**config.mk**
```make
export PLATFORM = asap7
export DESIGN_NAME = alu_seq
export DESIGN_NICKNAME = d
export VERILOG_FILES = /design/src/rtl/alu_seq.sv
export SDC_FILE = /design/constraint.sdc
export NUM_CORES = 1
export LEC_CHECK = 0
export ABC_CLOCK_PERIOD_IN_PS = 1050
export BUFFER_PORTS_ARGS = -buffer_cell BUFx2_ASAP7_75t_R
export CORE_ASPECT_RATIO = 1.25
export CORE_UTILIZATION = 55
export CORNER = TC
export CTS_BUF_LIST = BUFx2_ASAP7_75t_R
export DETAILED_ROUTE_END_ITERATION = 10
export GPL_ROUTABILITY_DRIVEN = 0
export PLACE_DENSITY_LB_ADDON = 0.15
export SLEW_MARGIN = 15
export SYNTH_ARGS = -nofsm -noshare
export SYNTH_HDL_FRONTEND = slang
export SYNTH_SLANG_ARGS = --single-unit
export TNS_END_PERCENT = 30
```
**constraint.sdc**
```tcl
# times in ps, capacitances in fF
create_clock -name clk -period 1050 [get_ports clk]
set_input_delay 105 -clock clk [delete_from_list [all_inputs] [get_ports clk]]
set_output_delay 105 -clock clk [all_outputs]
set_load 10 [all_outputs]
```
**src/rtl/alu_seq.sv**
```systemverilog
// alu_seq: registered, valid/ready-handshaked ALU with carry/zero/overflow/negative
// flags and barrel shifts. Define ALU_MUL_EN to add the multi-cycle shift-add multiplier.
module alu_seq #(
  parameter int WIDTH = 8
) (
  input  logic             clk,
  input  logic             rst_n,
  input  logic             in_valid,
  output logic             in_ready,
  input  logic [WIDTH-1:0] a,
  input  logic [WIDTH-1:0] b,
  input  logic [3:0]       s,
  output logic             out_valid,
  input  logic             out_ready,
  output logic [WIDTH-1:0] y,
  output logic [WIDTH-1:0] y_hi,
  output logic             cout,
  output logic             zero,
  output logic             ovf,
  output logic             neg
);

  localparam int K   = $clog2(WIDTH);
  localparam int MSB = WIDTH - 1;

  localparam logic [3:0] OP_ADD = 4'b0000;
  localparam logic [3:0] OP_SUB = 4'b0001;
  localparam logic [3:0] OP_AND = 4'b0010;
  localparam logic [3:0] OP_OR  = 4'b0011;
  localparam logic [3:0] OP_XOR = 4'b0101;
  localparam logic [3:0] OP_NOT = 4'b0110;
  localparam logic [3:0] OP_INC = 4'b0111;
  localparam logic [3:0] OP_SHL = 4'b1001;
  localparam logic [3:0] OP_SHR = 4'b1010;

`ifdef ALU_MUL_EN
  localparam logic [3:0]   OP_MUL = 4'b1000;
  localparam logic [K-1:0] LAST   = K'(WIDTH - 1);
  typedef enum logic [1:0] {IDLE = 2'd0, MUL = 2'd1, DONE = 2'd2} state_t;
`else
  typedef enum logic [1:0] {IDLE = 2'd0, DONE = 2'd2} state_t;
`endif

  state_t state_q, state_d;
  logic   load_alu, load_mul, start_mul;

  logic [WIDTH-1:0] alu_y;
  logic             alu_cout, alu_ovf;
  logic [K-1:0]     amt;

  assign amt = b[K-1:0];

  // Single-cycle datapath for every opcode except multiply.
  always_comb begin
    // NOTE: every output of a combinational block gets a default first so no path infers a latch.
    alu_y    = '0;
    alu_cout = 1'b0;
    alu_ovf  = 1'b0;
    case (s)
      OP_ADD: begin
        {alu_cout, alu_y} = {1'b0, a} + {1'b0, b};
        alu_ovf = (a[MSB] == b[MSB]) && (alu_y[MSB] != a[MSB]);
      end
      OP_SUB: begin
        {alu_cout, alu_y} = {1'b0, a} - {1'b0, b};
        alu_ovf = (a[MSB] != b[MSB]) && (alu_y[MSB] != a[MSB]);
      end
      OP_AND: alu_y = a & b;
      OP_OR:  alu_y = a | b;
      OP_XOR: alu_y = a ^ b;
      OP_NOT: alu_y = ~a;
      OP_INC: begin
        {alu_cout, alu_y} = {1'b0, a} + (WIDTH+1)'(1);
        alu_ovf = (a == {1'b0, {(WIDTH-1){1'b1}}});
      end
      // The extra bit beside the operand catches the last bit shifted out (0 for amount 0).
      OP_SHL: {alu_cout, alu_y} = {1'b0, a} << amt;
      OP_SHR: {alu_y, alu_cout} = {a, 1'b0} >> amt;
      default: ;
    endcase
  end

`ifdef ALU_MUL_EN
  logic [2*WIDTH-1:0] mcand_q, acc_q, acc_d;
  logic [WIDTH-1:0]   mplier_q;
  logic [K-1:0]       cnt_q;

  assign acc_d = mplier_q[0] ? acc_q + mcand_q : acc_q;
`endif

  always_ff @(posedge clk or negedge rst_n) begin
    if (!rst_n) begin
      state_q <= IDLE;
    end else begin
      // NOTE: sequential state uses non-blocking assignment so every flop samples pre-edge values.
      state_q <= state_d;
    end
  end

  always_comb begin
    state_d   = state_q;
    in_ready  = 1'b0;
    out_valid = 1'b0;
    load_alu  = 1'b0;
    load_mul  = 1'b0;
    start_mul = 1'b0;
    case (state_q)
      IDLE: in_ready = 1'b1;
`ifdef ALU_MUL_EN
      MUL: begin
        if (cnt_q == LAST) begin
          load_mul = 1'b1;
          state_d  = DONE;
        end
      end
`endif
      DONE: begin
        out_valid = 1'b1;
        in_ready  = out_ready;
        if (out_ready) state_d = IDLE;
      end
      default: state_d = IDLE;
    endcase
    // Accepting in DONE overrides the return to IDLE: back-to-back with no bubble.
    if (in_valid && in_ready) begin
`ifdef ALU_MUL_EN
      if (s == OP_MUL) begin
        start_mul = 1'b1;
        state_d   = MUL;
      end else
`endif
      begin
        load_alu = 1'b1;
        state_d  = DONE;
      end
    end
  end

  // Result registers only move on the edge that loads a new result.
  always_ff @(posedge clk or negedge rst_n) begin
    if (!rst_n) begin
      y    <= '0;
      cout <= 1'b0;
      zero <= 1'b0;
      ovf  <= 1'b0;
      neg  <= 1'b0;
`ifdef ALU_MUL_EN
      y_hi     <= '0;
      acc_q    <= '0;
      mcand_q  <= '0;
      mplier_q <= '0;
      cnt_q    <= '0;
`endif
    end else begin
      if (load_alu) begin
        y    <= alu_y;
        cout <= alu_cout;
        zero <= (alu_y == '0);
        ovf  <= alu_ovf;
        neg  <= alu_y[MSB];
`ifdef ALU_MUL_EN
        y_hi <= '0;
`endif
      end
`ifdef ALU_MUL_EN
      if (start_mul) begin
        mcand_q  <= {{WIDTH{1'b0}}, a};
        mplier_q <= b;
        acc_q    <= '0;
        cnt_q    <= '0;
      end else if (state_q == MUL) begin
        acc_q    <= acc_d;
        mcand_q  <= mcand_q << 1;
        mplier_q <= mplier_q >> 1;
        cnt_q    <= cnt_q + 1'b1;
      end
      if (load_mul) begin
        y    <= acc_d[WIDTH-1:0];
        y_hi <= acc_d[2*WIDTH-1:WIDTH];
        cout <= |acc_d[2*WIDTH-1:WIDTH];
        zero <= (acc_d == '0);
        ovf  <= 1'b0;
        neg  <= acc_d[2*WIDTH-1];
      end
`endif
    end
  end

`ifndef ALU_MUL_EN
  assign y_hi = '0;
`endif

endmodule

```
**asap7_excerpts/config.mk**
```make
# From asap7/config.mk (excerpt)
# The design's config.mk overrides what is set with ?=.
export DONT_USE_CELLS          = *x1p*_ASAP7* *xp*_ASAP7*
export DONT_USE_CELLS          += SDF* ICG*
export IO_PLACER_H             ?= M4
export IO_PLACER_V             ?= M5
export MIN_ROUTING_LAYER       ?= M2
export MIN_CLK_ROUTING_LAYER   ?= M4
export MAX_ROUTING_LAYER       ?= M7
```
**asap7_excerpts/tech.lef**
```lef
# From asap7/lef/asap7_tech_1x_201209.lef (excerpt)
LAYER M2
  TYPE ROUTING ;
  DIRECTION HORIZONTAL ;
  WIDTH 0.018 ;
  PITCH 0.045 0.036 ;
END M2
LAYER M3
  TYPE ROUTING ;
  DIRECTION VERTICAL ;
  PITCH 0.036 ;
  WIDTH 0.018 ;
END M3
LAYER M4
  TYPE ROUTING ;
  DIRECTION HORIZONTAL ;
  PITCH 0.048 ;
  WIDTH 0.024 ;
END M4
LAYER M5
  TYPE ROUTING ;
  DIRECTION VERTICAL ;
  PITCH 0.048 ;
  WIDTH 0.024 ;
END M5
LAYER M6
  TYPE ROUTING ;
  DIRECTION HORIZONTAL ;
  PITCH 0.064 ;
  WIDTH 0.032 ;
END M6
LAYER M7
  TYPE ROUTING ;
  DIRECTION VERTICAL ;
  PITCH 0.064 ;
  WIDTH 0.032 ;
  TYPE ROUTING ;
  DIRECTION VERTICAL ;
END M7
# From asap7/lef/asap7sc7p5t_28_R_1x_220121a.lef (excerpt)
SITE asap7sc7p5t
  CLASS CORE ;
  SIZE 0.054 BY 0.270 ;
END asap7sc7p5t
```
**asap7_excerpts/setRC.tcl**
```tcl
# From asap7/setRC.tcl (excerpt)
# Resistance in kohm and capacitance in fF, per um of wire. Final timing uses extracted values instead.
set_layer_rc -layer M2 -resistance 4.62311E-02 -capacitance 1.84542E-01
set_layer_rc -layer M3 -resistance 3.63251E-02 -capacitance 1.53955E-01
set_layer_rc -layer M4 -resistance 2.03083E-02 -capacitance 1.89434E-01
set_layer_rc -layer M5 -resistance 1.93005E-02 -capacitance 1.71593E-01
set_layer_rc -layer M6 -resistance 1.18619E-02 -capacitance 1.76146E-01
set_layer_rc -layer M7 -resistance 1.25311E-02 -capacitance 1.47030E-01
set_wire_rc -signal -resistance 3.23151E-02 -capacitance 1.73323E-01
set_wire_rc -clock -resistance 5.13971E-02 -capacitance 1.44549E-01
```
**asap7_excerpts/cells.lib**
```liberty
/* Excerpt of the cell library that the flow read, with its values unchanged. Cells: for some kinds
   of gate, the type with the most instances after synthesis of the first run. Some cells of the
   worst setup path after layout of the first run are included. Delay tables are given for some arcs
   of that path. The other tables are samples, cut to their first index points. Units and nominal
   conditions, the same in each file, are given once. Everything else is left out. */
/* asap7/lib/NLDM/asap7sc7p5t_INVBUF_RVT_TT_nldm_220122.lib.gz */
library (asap7sc7p5t_INVBUF_RVT_TT_nldm_211120) {
  delay_model : table_lookup;
  capacitive_load_unit (1,ff);
  leakage_power_unit : "1pW";
  time_unit : "1ps";
  voltage_unit : "1V";
  input_threshold_pct_fall : 50;
  input_threshold_pct_rise : 50;
  nom_temperature : 25;
  nom_voltage : 0.7;
  output_threshold_pct_fall : 50;
  output_threshold_pct_rise : 50;
  slew_lower_threshold_pct_fall : 10;
  slew_lower_threshold_pct_rise : 10;
  slew_upper_threshold_pct_fall : 90;
  slew_upper_threshold_pct_rise : 90;
  operating_conditions (PVT_0P7V_25C) {
    process : 1;
    temperature : 25;
    voltage : 0.7;
  }
  cell (BUFx2_ASAP7_75t_R) {
    area : 0.0729;
    leakage_power () {
      value : 136.426;
    }
    pin (Y) {
      direction : output;
      function : "A";
    }
    pin (A) {
      direction : input;
      capacitance : 0.534279;
    }
  }
  cell (INVx1_ASAP7_75t_R) {
    area : 0.04374;
    leakage_power () {
      value : 51.1588;
    }
    pin (Y) {
      direction : output;
      function : "!A";
    }
    pin (A) {
      direction : input;
      capacitance : 0.619928;
    }
  }
}
/* asap7/lib/NLDM/asap7sc7p5t_OA_RVT_TT_nldm_211120.lib.gz */
library (asap7sc7p5t_OA_RVT_TT_nldm_211120) {
  power_lut_template (power_template_7x7_x1) {
    variable_1 : input_transition_time;
    variable_2 : total_output_net_capacitance;
  }
  cell (OA211x2_ASAP7_75t_R) {
    area : 0.11664;
    leakage_power () {
      value : 158.446;
    }
    pin (Y) {
      direction : output;
      function : "(A1 * B * C) + (A2 * B * C)";
      internal_power () {
        related_pin : "C";
        when : "(!A1 * A2 * B)";
        rise_power (power_template_7x7_x1) {
          index_1 ("5, 10");
          index_2 ("1.44, 2.88, 5.76");
          values ( \
            "0.182451, 0.188444, 0.196101", \
            "0.18054, 0.186668, 0.194851" \
          );
        }
      }
    }
    pin (A1) {
      direction : input;
      capacitance : 0.488092;
    }
    pin (A2) {
      direction : input;
      capacitance : 0.516908;
    }
    pin (B) {
      direction : input;
      capacitance : 0.393812;
    }
    pin (C) {
      direction : input;
      capacitance : 0.404454;
    }
  }
}
/* asap7/lib/NLDM/asap7sc7p5t_SIMPLE_RVT_TT_nldm_211120.lib.gz */
library (asap7sc7p5t_SIMPLE_RVT_TT_nldm_211120) {
  lu_table_template (delay_template_7x7_x1) {
    variable_1 : input_net_transition;
    variable_2 : total_output_net_capacitance;
  }
  cell (AND2x2_ASAP7_75t_R) {
    area : 0.08748;
    pin (Y) {
      direction : output;
      function : "(A * B)";
      timing () {
        related_pin : "B";
        timing_sense : positive_unate;
        timing_type : combinational;
        cell_fall (delay_template_7x7_x1) {
          index_1 ("5, 10, 20, 40, 80, 160, 320");
          index_2 ("1.44, 2.88, 5.76, 11.52, 23.04, 46.08, 92.16");
          values ( \
            "19.0076, 22.1021, 27.4, 37.0981, 55.9564, 93.4625, 168.359", \
            "20.6979, 23.8095, 29.1045, 38.8141, 57.6798, 95.1968, 170.106", \
            "24.3725, 27.4639, 32.7735, 42.4365, 61.305, 98.8263, 173.737", \
            "30.8326, 34.0313, 39.3245, 49.0644, 67.8802, 105.382, 180.273", \
            "39.9316, 43.3393, 48.9381, 58.8166, 77.7734, 115.191, 190.062", \
            "52.7046, 56.5145, 62.5248, 72.6568, 91.5942, 129.17, 203.843", \
            "70.514, 74.9035, 81.5415, 92.181, 111.274, 148.692, 223.792" \
          );
        }
      }
    }
    pin (A) {
      direction : input;
      capacitance : 0.483326;
    }
    pin (B) {
      direction : input;
      capacitance : 0.526322;
    }
  }
  cell (OR3x1_ASAP7_75t_R) {
    area : 0.08748;
    pin (Y) {
      direction : output;
      function : "(A) + (B) + (C)";
      timing () {
        related_pin : "B";
        timing_sense : positive_unate;
        timing_type : combinational;
        cell_rise (delay_template_7x7_x1) {
          index_1 ("5, 10, 20, 40, 80, 160, 320");
          index_2 ("0.72, 1.44, 2.88, 5.76, 11.52, 23.04, 46.08");
          values ( \
            "13.835, 16.9088, 22.7416, 34.1775, 56.9089, 102.297, 192.989", \
            "15.564, 18.6326, 24.4727, 35.9151, 58.6513, 104.04, 194.734", \
            "18.5964, 21.6863, 27.5411, 39.0138, 61.7936, 107.149, 197.887", \
            "22.7478, 25.8686, 31.7771, 43.2836, 66.0511, 111.463, 202.177", \
            "28.2969, 31.4438, 37.3344, 48.8049, 71.7245, 117.19, 207.858", \
            "35.3496, 38.7073, 44.6286, 56.1119, 78.9543, 124.601, 215.412", \
            "43.5154, 47.1063, 53.3978, 64.7669, 87.5583, 133.073, 224.447" \
          );
        }
      }
    }
    pin (A) {
      direction : input;
      capacitance : 0.591509;
    }
    pin (B) {
      direction : input;
      capacitance : 0.553062;
    }
    pin (C) {
      direction : input;
      capacitance : 0.553348;
    }
  }
}
```
# Use of the excerpt's cells after synthesis of the first run
# synth_cell_usage
lib_cell,count,area_um2
INVx1,35,1.531
BUFx2,30,2.187
OA211x2,29,3.383
AND2x2,24,2.100
OR3x1,23,2.012
other types (34),228,29.218
all cells,369,40.430

# Worst setup path after layout of the first run, arc by arc
# Loads are pin plus wire capacitance. Wire resistance can move a delay away from a plain table lookup.
# layout_path_start
kind,input to register
port_arrival_ps,105.0
# layout_arcs
lib_cell,pins,edge_in_out,wire_delay_in_ps,input_transition_ps,fanout,load_cap_fF,cell_delay_ps
BUFx2,A -> Y,fall -> fall,0.0,0.1,37,28.25,58.6
AND2x2,B -> Y,fall -> fall,7.3,110.7,1,1.63,45.2
FAx1,CI -> CON,fall -> rise,0.2,14.2,4,3.54,43.8
XNOR2x2,B -> Y,rise -> rise,0.2,88.8,1,0.67,40.3
AND2x2,B -> Y,rise -> rise,0.1,11.4,1,0.64,19.5
OR3x1,B -> Y,rise -> rise,0.0,9.4,1,0.60,14.8
AO32x1,B1 -> Y,rise -> rise,0.1,8.9,1,0.64,23.6
AND4x1,D -> Y,rise -> rise,0.0,13.2,2,1.97,37.6
AND5x1,B -> Y,rise -> rise,0.2,25.8,1,0.77,41.4
AND4x1,D -> Y,rise -> rise,0.1,16.9,1,0.55,30.6
AO32x1,A3 -> Y,rise -> rise,0.0,13.0,1,0.66,24.2
# layout_capture
arrival_time_ps,492.9
required_ps,1072.7
slack_ps,579.8

==> flow_summary.yaml, run 1 <==
sta:
  max_freq_mhz: 2127
  setup_violations: 0
  fin_worst_skew_ps: 1.426
  tightest_slew_ps: 138.2
  finalHoldViolations: 0
  tns_ps: 0
  period_needed_ps: 470.2
  slew-limit-headroom_pct: 56.81
  rsz0062_at_grt: "false"
  post-route-period-util_pct: 44.78
  slew_viol_final: 0
die:
  row_count: 35
  io-pin-count: 46
  die_w_um: 9.668
  coreArea_um2: 71.95
  start_util_pct: 56.19
  die_h_um: 11.59
  die_area_um2: 112.0
cts:
  cts_sinks: 12
  post_cts_resized: 0
  cts_setup_buffers: 0
  ctsHoldBuffers: 0
  root_buffer: "BUFx2"
  cts_made_buffers: 3
  clk_pin_slew_ps: 21
  cts_tree: "done"
  clk_latency_ps: 40
  cts_htree_levels: 1
  cts_buffer_depth: 2
synthesis:
  synthDistinctLibCells: 39
  yosysSeqAreaShare_pct: 11.25
  syn_area_per_cell_um2: 0.1096
  ys_ff_latch: 12
  synthCells: 369
  netlist_area_um2: 40.43
  synth_top_area_cell: "DFFASRHQNx1"
  ys.flop_type: "DFFASRHQNx1"
  synth_top_area_share_pct: 11.25
  yosysWarnings: 1
  synth_common_cells: "35 x INVx1, 30 x BUFx2, 29 x OA211x2, 28 x NAND2x1, 26 x AO21x1"
  synth.area.top_cells: "DFFASRHQNx1 11%, OA211x2 8.4%, XNOR2x2 6.3%"
  async_flop_share_pct: 100.0
  synth.most_common_cell: "INVx1"
detailed_routing:
  drt-wirelength-per-cell_um: 2.180
  vias: 3519
  wirelength_um: 1005
  drc: 0
  drt_pass1_iterations: 4
  postRouteAntennaNets: 0
  vias_per_cell: 7.633
  drt_iter0_markers: 109
critical_path:
  worstSetupPathType: "in -> reg"
  path_cells: "BUFx2 -> AND2x2 -> FAx1 -> XNOR2x2 -> AND2x2 -> OR3x1 -> AO32x1 -> AND4x1 -> AND5x1 -> AND4x1 -> AO32x1"
  worstPathMaxFanout: 37
  critical_path_required_ps: 1073
  startpoint_type: "primary input"
  slowest_delay_ps: 59
  cp_data_arrival_time_ps: 493
  cpMaxStageDelayCell: "BUFx2"
  crit_path_end_kind: "flip-flop"
global_routing:
  grt.overflow.total: 0
  grt_max_degree: 38
  grt_pass1_vias: 3148
  grt_pass1_wl_um: 1567
  gr-usage-all-layers_pct: 10.86
final_layout:
  drive_above_1_share_pct: 42.97
  areaGrowthSynthToFinish_pct: 7.430
  diodes: 0
  fill_cells: 457
  final_nets: 419
min_path:
  hp-class: "reg -> reg"
flow_run:
  drv_cap: 0
power:
  p_total_mw: 0.07725
  power_density_nw_per_um2: 1779
  peakVddDrop_mv: 0.3548
  leakagePower_nw: 31.37
status:
  outcome: "completed"
place:
  dp.final_hpwl_um: 800
  port_buffers: 37
[final timing paths]
check                      slack [ps]                   start  depth (start not counted)          endpoint
min                                58        y[4]$_DFFE_PN0P_                          1  y[4]$_DFFE_PN0P_
max reg2reg                       736  state_q[1]$_DFFE_PN0P_                          8  zero$_DFFE_PN0P_
max                               580                    b[0]                         11  zero$_DFFE_PN0P_
min reg2reg                        58        y[4]$_DFFE_PN0P_                          1  y[4]$_DFFE_PN0P_
max in group asynchronous         971                   rst_n                          1  y[2]$_DFFE_PN0P_
min in group asynchronous          62                   rst_n                          1  zero$_DFFE_PN0P_
[cell type report]
class	count	area, um^2	share of cell area, %
Inverter	38	1.720	3.961
Multi-Input combinational cell	281	31.33	72.14
Tap cell	70	2.041	4.700
Sequential cell	12	4.549	10.47
Timing Repair Buffer	37	2.697	6.210
Tie cell	20	0.8748	2.014
Clock buffer	3	0.2187	0.5035
[logic make-up (layout without fill, tap and decap cells)]
kind of cell,Yosys count,count (layout),share of synthesized area [%]
AND/OR/NAND/NOR,130,130,29.10
adder cells (fa/ha/maj),13,13,4.580
XOR/XNOR,21,21,8.330
flip-flops,12,12,11.25
AO/OA/AOI/OAI,117,117,35.49
other,2,20,0.2164
buffers and inverters,74,78,11.03
[per-stage QoR]
stage	utilization (%)	cell area, um^2	hold slack [ps]	setup slack [ps]	cells
floorplan	-	41.22	56.11	556.4	387
global placement	60.06	43.22	58.84	548.8	458
detailed placement	60.06	43.22	59.35	540.4	458
CTS	60.36	43.43	58.53	586.8	461
global route	60.36	43.43	60.18	569.4	461
finish	60.36	43.43	58.28	579.8	461
[sequential cells by signal (all words and copies together) (netlist names)]
| name | cells |
|---|---|
| y | 8 |
| zero | 1 |
| state_q | 1 |
| ovf | 1 |
| cout | 1 |
[layout by cell type, fill, tap and decap left out, drive strengths merged, types with 2 or more instances in the layout]
cell       synthesis  layout
AOI221             2       2
OA222              4       4
AND2              24      24
XNOR2             16      16
AOI21             11      11
TIELO              1       8
OA31               4       4
MAJ               11      11
AO21              26      26
DFFASRHQN         12      12
AND4               7       7
OA21              18      18
OR4               10      10
NAND2             28      28
TIEHI              1      12
FA                 2       2
OA211             29      29
BUF               36      40
INV               38      38
XOR2               5       5
AO31               3       3
OAI22              2       2
AO32               3       3
OR2                9       9
AOI211             2       2
OR5                4       4
NOR2               8       8
AO221              3       3
OR3               23      23
AOI22              2       2
OAI21              6       6
AND3              16      16
[per-layer routing]
layer  vias up  track usage (%)  routed length, um
M5           0            2.427                 30
M2        1904            23.32                325
M3         235            24.68                551
M7           -                0                  0
M1        1340                -                  -
M6           0                0                  0
M4          40            1.399                 97
[worst max-delay path, delay by kind of cell]
family | cells | cell delay [ps]
and+or+nand+nor | 6 | 189
xor gates and xnor gates | 1 | 40
AOI/OAI and AO/OA | 2 | 48
adders and majority gates | 1 | 44
buffers and inverters | 1 | 59
[power breakdown]
group | internal (mW) | switching (mW)
Combinational | 0.0217 | 0.0334
Clock | 0.00295 | 0.00408
Sequential | 0.0141 | 0.00102
Total | 0.0387 | 0.0385
No activity file was read; power rests on OpenSTA's default activity.
==> inputs of run 2 (changes only) <==
--- a/config.mk
+++ b/config.mk
@@ -5,7 +5,7 @@
 export SDC_FILE = /design/constraint.sdc
 export NUM_CORES = 1
 export LEC_CHECK = 0
-export ABC_CLOCK_PERIOD_IN_PS = 1050
+export ABC_CLOCK_PERIOD_IN_PS = 448
 export BUFFER_PORTS_ARGS = -buffer_cell BUFx2_ASAP7_75t_R
 export CORE_ASPECT_RATIO = 1.25
 export CORE_UTILIZATION = 55
==> constraint.sdc (replaced) <==
# times in ps, capacitances in fF
create_clock -name clk -period 448 [get_ports clk]
set_input_delay 44.8 -clock clk [delete_from_list [all_inputs] [get_ports clk]]
set_output_delay 44.8 -clock clk [all_outputs]
set_load 10 [all_outputs]
==> run 2 against run 1 <==
  * Non-clock buffer count up 7
  * Count of clock-buffer cells in the layout unchanged
  * Critical path depth down 1
  * Worst hold slack worse by 44 ps
  * Core utilization up 0.91 points
  * Worst setup slack worse by 510 ps
  * Global-route usage down 0.34 points
  * Register-to-register slack worse by 610 ps
  * Critical endpoint unchanged
  * Largest power group unchanged
  * Highest routed layer unchanged
==> flow_summary.yaml, run 2 (same netlist as run 1, synthesis figures left out) <==
critical_path:
  worstPathMaxFanout: 31
  crit_path_end_kind: "flip-flop"
  rr_worst_depth: 8
  worstSetupPathType: "in -> reg"
  cp_data_arrival_time_ps: 405
  cp_top_family: "simple AND/OR/NAND/NOR gates"
  ff2ff_setup_slack_ps: 126
  crit_top_cell: "AND4x1"
  cpMaxStageDelayCell: "BUFx3"
  path_cells: "BUFx2 -> BUFx3 -> INVx1 -> NAND2x1 -> AO21x1 -> OA222x2 -> AND4x1 -> AND5x1 -> AND4x1 -> AO32x1"
  critical_path_required_ps: 472
  worst-path-buf-inv: 3
  r2r_start: "state_q[1]$_DFFE_PN0P_"
  worstReg2RegEnd: "zero$_DFFE_PN0P_"
  startpoint_type: "primary input"
  slowest_delay_ps: 48
power:
  p_total_mw: 0.1834
  peakVddDrop_mv: 0.8239
  leakagePower_nw: 32.20
  power_density_nw_per_um2: 4160
detailed_routing:
  vias: 3568
  postRouteAntennaNets: 0
  drt_iter0_markers: 85
  vias_per_cell: 7.608
  drt-wirelength-per-cell_um: 2.064
  drt_pass1_iterations: 3
  drc: 0
  wirelength_um: 968
cts:
  cts_made_buffers: 3
  cts_sinks: 12
  cts_htree_levels: 1
  post_cts_resized: 0
  root_buffer: "BUFx2"
  clk_pin_slew_ps: 24
  cts_tree: "done"
  cts_setup_buffers: 0
  ctsHoldBuffers: 1
  clk_latency_ps: 42
  cts_buffer_depth: 2
global_routing:
  globalRoutem3Util_pct: 24.29
  gr-usage-all-layers_pct: 10.52
  use_m2_pct: 21.43
  grt.overflow.total: 0
  m4_usage_pct: 1.740
  grt_pass1_wl_um: 1514
  busiest_layer: "M3"
  grt_max_degree: 32
  grt_pass1_vias: 3156
die:
  die_w_um: 9.668
  io-pin-count: 46
  die_area_um2: 112.0
  coreArea_um2: 71.95
  start_util_pct: 56.19
  die_h_um: 11.59
  row_count: 35
sta:
  tns_ps: 0
  fin_worst_skew_ps: 2.922
  slew-limit-headroom_pct: 64.97
  rsz0062_at_grt: "false"
  post-route-period-util_pct: 85.23
  period_needed_ps: 381.8
  setup_violations: 0
  finalHoldViolations: 0
  max_freq_mhz: 2619
  tightest_slew_ps: 112.1
  slew_viol_final: 0
status:
  outcome: "completed"
final_layout:
  utilization_pct: 61.28
  largest_reg_flops: 8
  layout_commonest_cell: "BUFx2"
  diodes: 0
  regMostFlops: "y"
  fill_cells: 426
  drive_above_1_share_pct: 44.11
  areaGrowthSynthToFinish_pct: 9.052
  final_nets: 426
  final_cell_mix: "41 x BUFx2, 35 x INVx1, 29 x OA211x2"
place:
  dp.final_hpwl_um: 790.1
  port_buffers: 37
min_path:
  hp-class: "in -> async"
flow_run:
  drv_cap: 0
run 2: routing by layer:
| layer | vias up | routed length, um |
|---|---|---|
| M1 | 1355 | - |
| M2 | 1934 | 314 |
| M3 | 237 | 538 |
| M4 | 42 | 82 |
| M5 | 0 | 33 |
| M6 | 0 | 0 |
| M7 | - | 0 |
run 2: final cells by class:
cell class              instances  area, um^2  area share (%)
flip-flops and latches         12       4.549           10.32
tie cells                      20      0.8748           1.984
multi-input cells             281       31.33           71.06
well taps                      70       2.041           4.630
clock buffers                   3      0.2187          0.4960
inverters                      38       1.720           3.902
repair buffers                 44       3.295           7.474
clock inverters                 1     0.05832          0.1323
run 2: worst max path at each step:
stage	from	end	slack (ps)	cells past startpoint
final	b[0]	zero$_DFFE_PN0P_	66	10
after global routing	b[0]	zero$_DFFE_PN0P_	62	10
after CTS	b[0]	zero$_DFFE_PN0P_	76	10
after detailed placement	b[0]	zero$_DFFE_PN0P_	29	10
after global placement	b[0]	zero$_DFFE_PN0P_	33	10
after floorplan	b[0]	zero$_DFFE_PN0P_	15	13
run 2: worst reg2reg max path: stages, from the launching register on:
cell and delay [ps]:
DFFASRHQNx1 61, OR2x2 32, AND2x2 44, OAI21x1 22, AOI211x1 17, AND4x1 42
OA211x2 32, AND4x1 30, AO32x1 24
run 2: per-stage QoR:
step | cells | setup slack (ps) | hold slack [ps] | cell area, um^2
6_report | 469 | 66.17 | 13.96 | 44.09
5_1_grt | 469 | 62.48 | 14.84 | 44.09
4_1_cts | 469 | 75.84 | 14.99 | 44.09
3_5_place_dp | 464 | 29.10 | 49.72 | 43.74
3_3_place_gp | 464 | 33.33 | 49.64 | 43.74
2_1_floorplan | 387 | 14.64 | 23.64 | 41.22
run 2: report_power, final:
group	total (mW)	leakage (nW)	switching, mW	internal, mW
clock	0.0183	0.256	0.0109	0.00743
sequential	0.0353	2.14	0.00232	0.0330
combinational	0.130	29.8	0.0781	0.0517
total	0.183	32.2	0.0913	0.0921
==> inputs of run 3 (changes only) <==
--- a/config.mk
+++ b/config.mk
@@ -6,12 +6,12 @@
 export NUM_CORES = 1
 export LEC_CHECK = 0
 export ABC_CLOCK_PERIOD_IN_PS = 448
-export BUFFER_PORTS_ARGS = -buffer_cell BUFx2_ASAP7_75t_R
 export CORE_ASPECT_RATIO = 1.25
-export CORE_UTILIZATION = 55
+export CORE_UTILIZATION = 65
 export CORNER = TC
 export CTS_BUF_LIST = BUFx2_ASAP7_75t_R
 export DETAILED_ROUTE_END_ITERATION = 10
+export DONT_BUFFER_PORTS = 1
 export GPL_ROUTABILITY_DRIVEN = 0
 export PLACE_DENSITY_LB_ADDON = 0.15
 export SLEW_MARGIN = 15
==> run 3 against run 2 <==
  * Flip-flop and latch count is the same
  * Clock skew shrank 0.53 ps
  * Via count shrank 3.5%
  * First-iteration DRC count grew 19%
  * Global-route usage grew 1.6 points
  * Combinational power shrank 16%
  * Wire length shrank 0.31%
  * Power shrank 12%
  * Critical endpoint unchanged
  * Highest routed layer unchanged
==> flow_summary.yaml, run 3 (same netlist as run 1, synthesis figures left out) <==
critical_path:
  ff2ff_setup_slack_ps: 101
  cp_top_family: "simple AND/OR/NAND/NOR gates"
  crit_path_end_kind: "flip-flop"
  rr_worst_depth: 8
  worstPathMaxFanout: 10
  cp_data_arrival_time_ps: 369
  critical_path_required_ps: 470
  startpoint_type: "flip-flop"
  path_cells: "OR2x2 -> AND2x2 -> OAI21x1 -> AOI211x1 -> AND4x1 -> OA211x2 -> AND4x1 -> AO32x1"
  worstReg2RegEnd: "zero$_DFFE_PN0P_"
  slowest_delay_ps: 60
  worst-path-buf-inv: 0
  worstSetupPathType: "reg -> reg"
  cpMaxStageDelayCell: "DFFASRHQNx1"
  crit_top_cell: "AND4x1"
  r2r_start: "state_q[1]$_DFFE_PN0P_"
cts:
  clk_latency_ps: 40
  root_buffer: "BUFx2"
  cts_htree_levels: 1
  cts_buffer_depth: 2
  clk_pin_slew_ps: 20
  cts_sinks: 12
  post_cts_resized: 0
  cts_made_buffers: 3
  cts_tree: "done"
sta:
  post-route-period-util_pct: 77.46
  slew-limit-headroom_pct: 41.17
  setup_violations: 0
  finalHoldViolations: 0
  tightest_slew_ps: 188.2
  fin_worst_skew_ps: 2.388
  max_freq_mhz: 2882
  rsz0062_at_grt: "false"
  tns_ps: 0
  period_needed_ps: 347.0
  slew_viol_final: 0
detailed_routing:
  drc: 0
  vias_per_cell: 8.220
  drt_iter0_markers: 101
  vias: 3444
  wirelength_um: 965
  drt-wirelength-per-cell_um: 2.303
  drt_pass1_iterations: 4
  postRouteAntennaNets: 0
die:
  io-pin-count: 46
  die_h_um: 10.82
  die_w_um: 9.054
  row_count: 32
  start_util_pct: 66.66
  die_area_um2: 97.95
  coreArea_um2: 60.65
global_routing:
  grt_pass1_vias: 3028
  m4_usage_pct: 2.608
  use_m2_pct: 23.46
  grt.overflow.total: 0
  grt_pass1_wl_um: 1485
  grt_max_degree: 38
  globalRoutem3Util_pct: 28.52
  busiest_layer: "M3"
  gr-usage-all-layers_pct: 12.08
final_layout:
  regArea_um2: 4.549
  fill_cells: 382
  final_cell_mix: "35 x INVx1, 29 x OA211x2, 28 x NAND2x1"
  drive_above_1_share_pct: 37.18
  layout_commonest_cell: "INVx1"
  final_nets: 383
  regMostFlops: "y"
  final_area_um2: 40.63
  largest_reg_flops: 8
  diodes: 0
  multi_input_area_um2: 31.33
  areaGrowthSynthToFinish_pct: 0.5058
place:
  dp.final_hpwl_um: 768
  placed_cell_area_um2: 40.34
  port_buffers: 0
power:
  switchingPower_mw: 0.07698
  power_density_nw_per_um2: 3956
  peakVddDrop_mv: 0.5999
  switching_share_pct: 47.89
  p_int_mw: 0.08374
  comb_power_share_pct: 68.0
  leakagePower_nw: 28.85
  pwr-share-seq_pct: 22.0
  p_clk_share_pct: 10.0
status:
  outcome: "completed"
flow_run:
  drv_cap: 0
min_path:
  hp-class: "in -> async"
==> run 3: timing repair <==
action | CTS | global route
endpoints found under the hold margin | 12 | 0
setup buffers | 0 | 0
hold buffers | 1 | 0
==> run 3: layout make-up <==
type	instances	area share, %
multi-input combinational	281	77.11
sequential	12	11.19
tap	64	4.593
inverter	38	4.234
tie	20	2.153
clock buffer	3	0.5382
timing repair buffer	1	0.1794
==> run 3: how the worst max path moves through the flow <==
stage / startpoint / end / slack [ps] / cells past startpoint
5_1_grt: state_q[1]$_DFFE_PN0P_ / zero$_DFFE_PN0P_ / 93 / 8
3_3_place_gp: a[0] / zero$_DFFE_PN0P_ / 73 / 11
6_report: state_q[1]$_DFFE_PN0P_ / zero$_DFFE_PN0P_ / 101 / 8
4_1_cts: state_q[1]$_DFFE_PN0P_ / zero$_DFFE_PN0P_ / 101 / 8
2_1_floorplan: b[0] / zero$_DFFE_PN0P_ / 15 / 13
3_5_place_dp: a[0] / zero$_DFFE_PN0P_ / 66 / 11
==> run 3: metal layers <==
layer | routed length (um) | vias to the layer above | share of wire, %
M1 | - | 1268 | -
M2 | 281 | 1858 | 29
M3 | 535 | 279 | 55
M4 | 112 | 39 | 12
M5 | 35 | 0 | 3.6
M6 | 0 | 0 | 0
M7 | 0 | - | 0
==> run 3: metrics by stage <==
step                instances  power (mW)  hold WS [ps]  utilization (%)  setup WS, ps
floorplan                 387      0.1482         23.64                -         14.64
global placement          415      0.1432         23.83            66.51         72.54
detailed placement        415      0.1438         23.84            66.51         65.62
CTS                       419      0.1603         1.399            67.00         101.2
global route              419      0.1648         1.737            67.00         92.89
finish                    419      0.1607         1.867            67.00         101.0
==> run 3: power groups by stage <==
stage / Combinational, mW / Clock (mW) / Sequential [mW]
after detailed placement: 0.108 / 0 / 0.0362
final: 0.109 / 0.0161 / 0.0354
after global routing: 0.112 / 0.0167 / 0.0357
after floorplan: 0.112 / 0 / 0.0358
after CTS: 0.108 / 0.0163 / 0.0355
after global placement: 0.107 / 0 / 0.0361
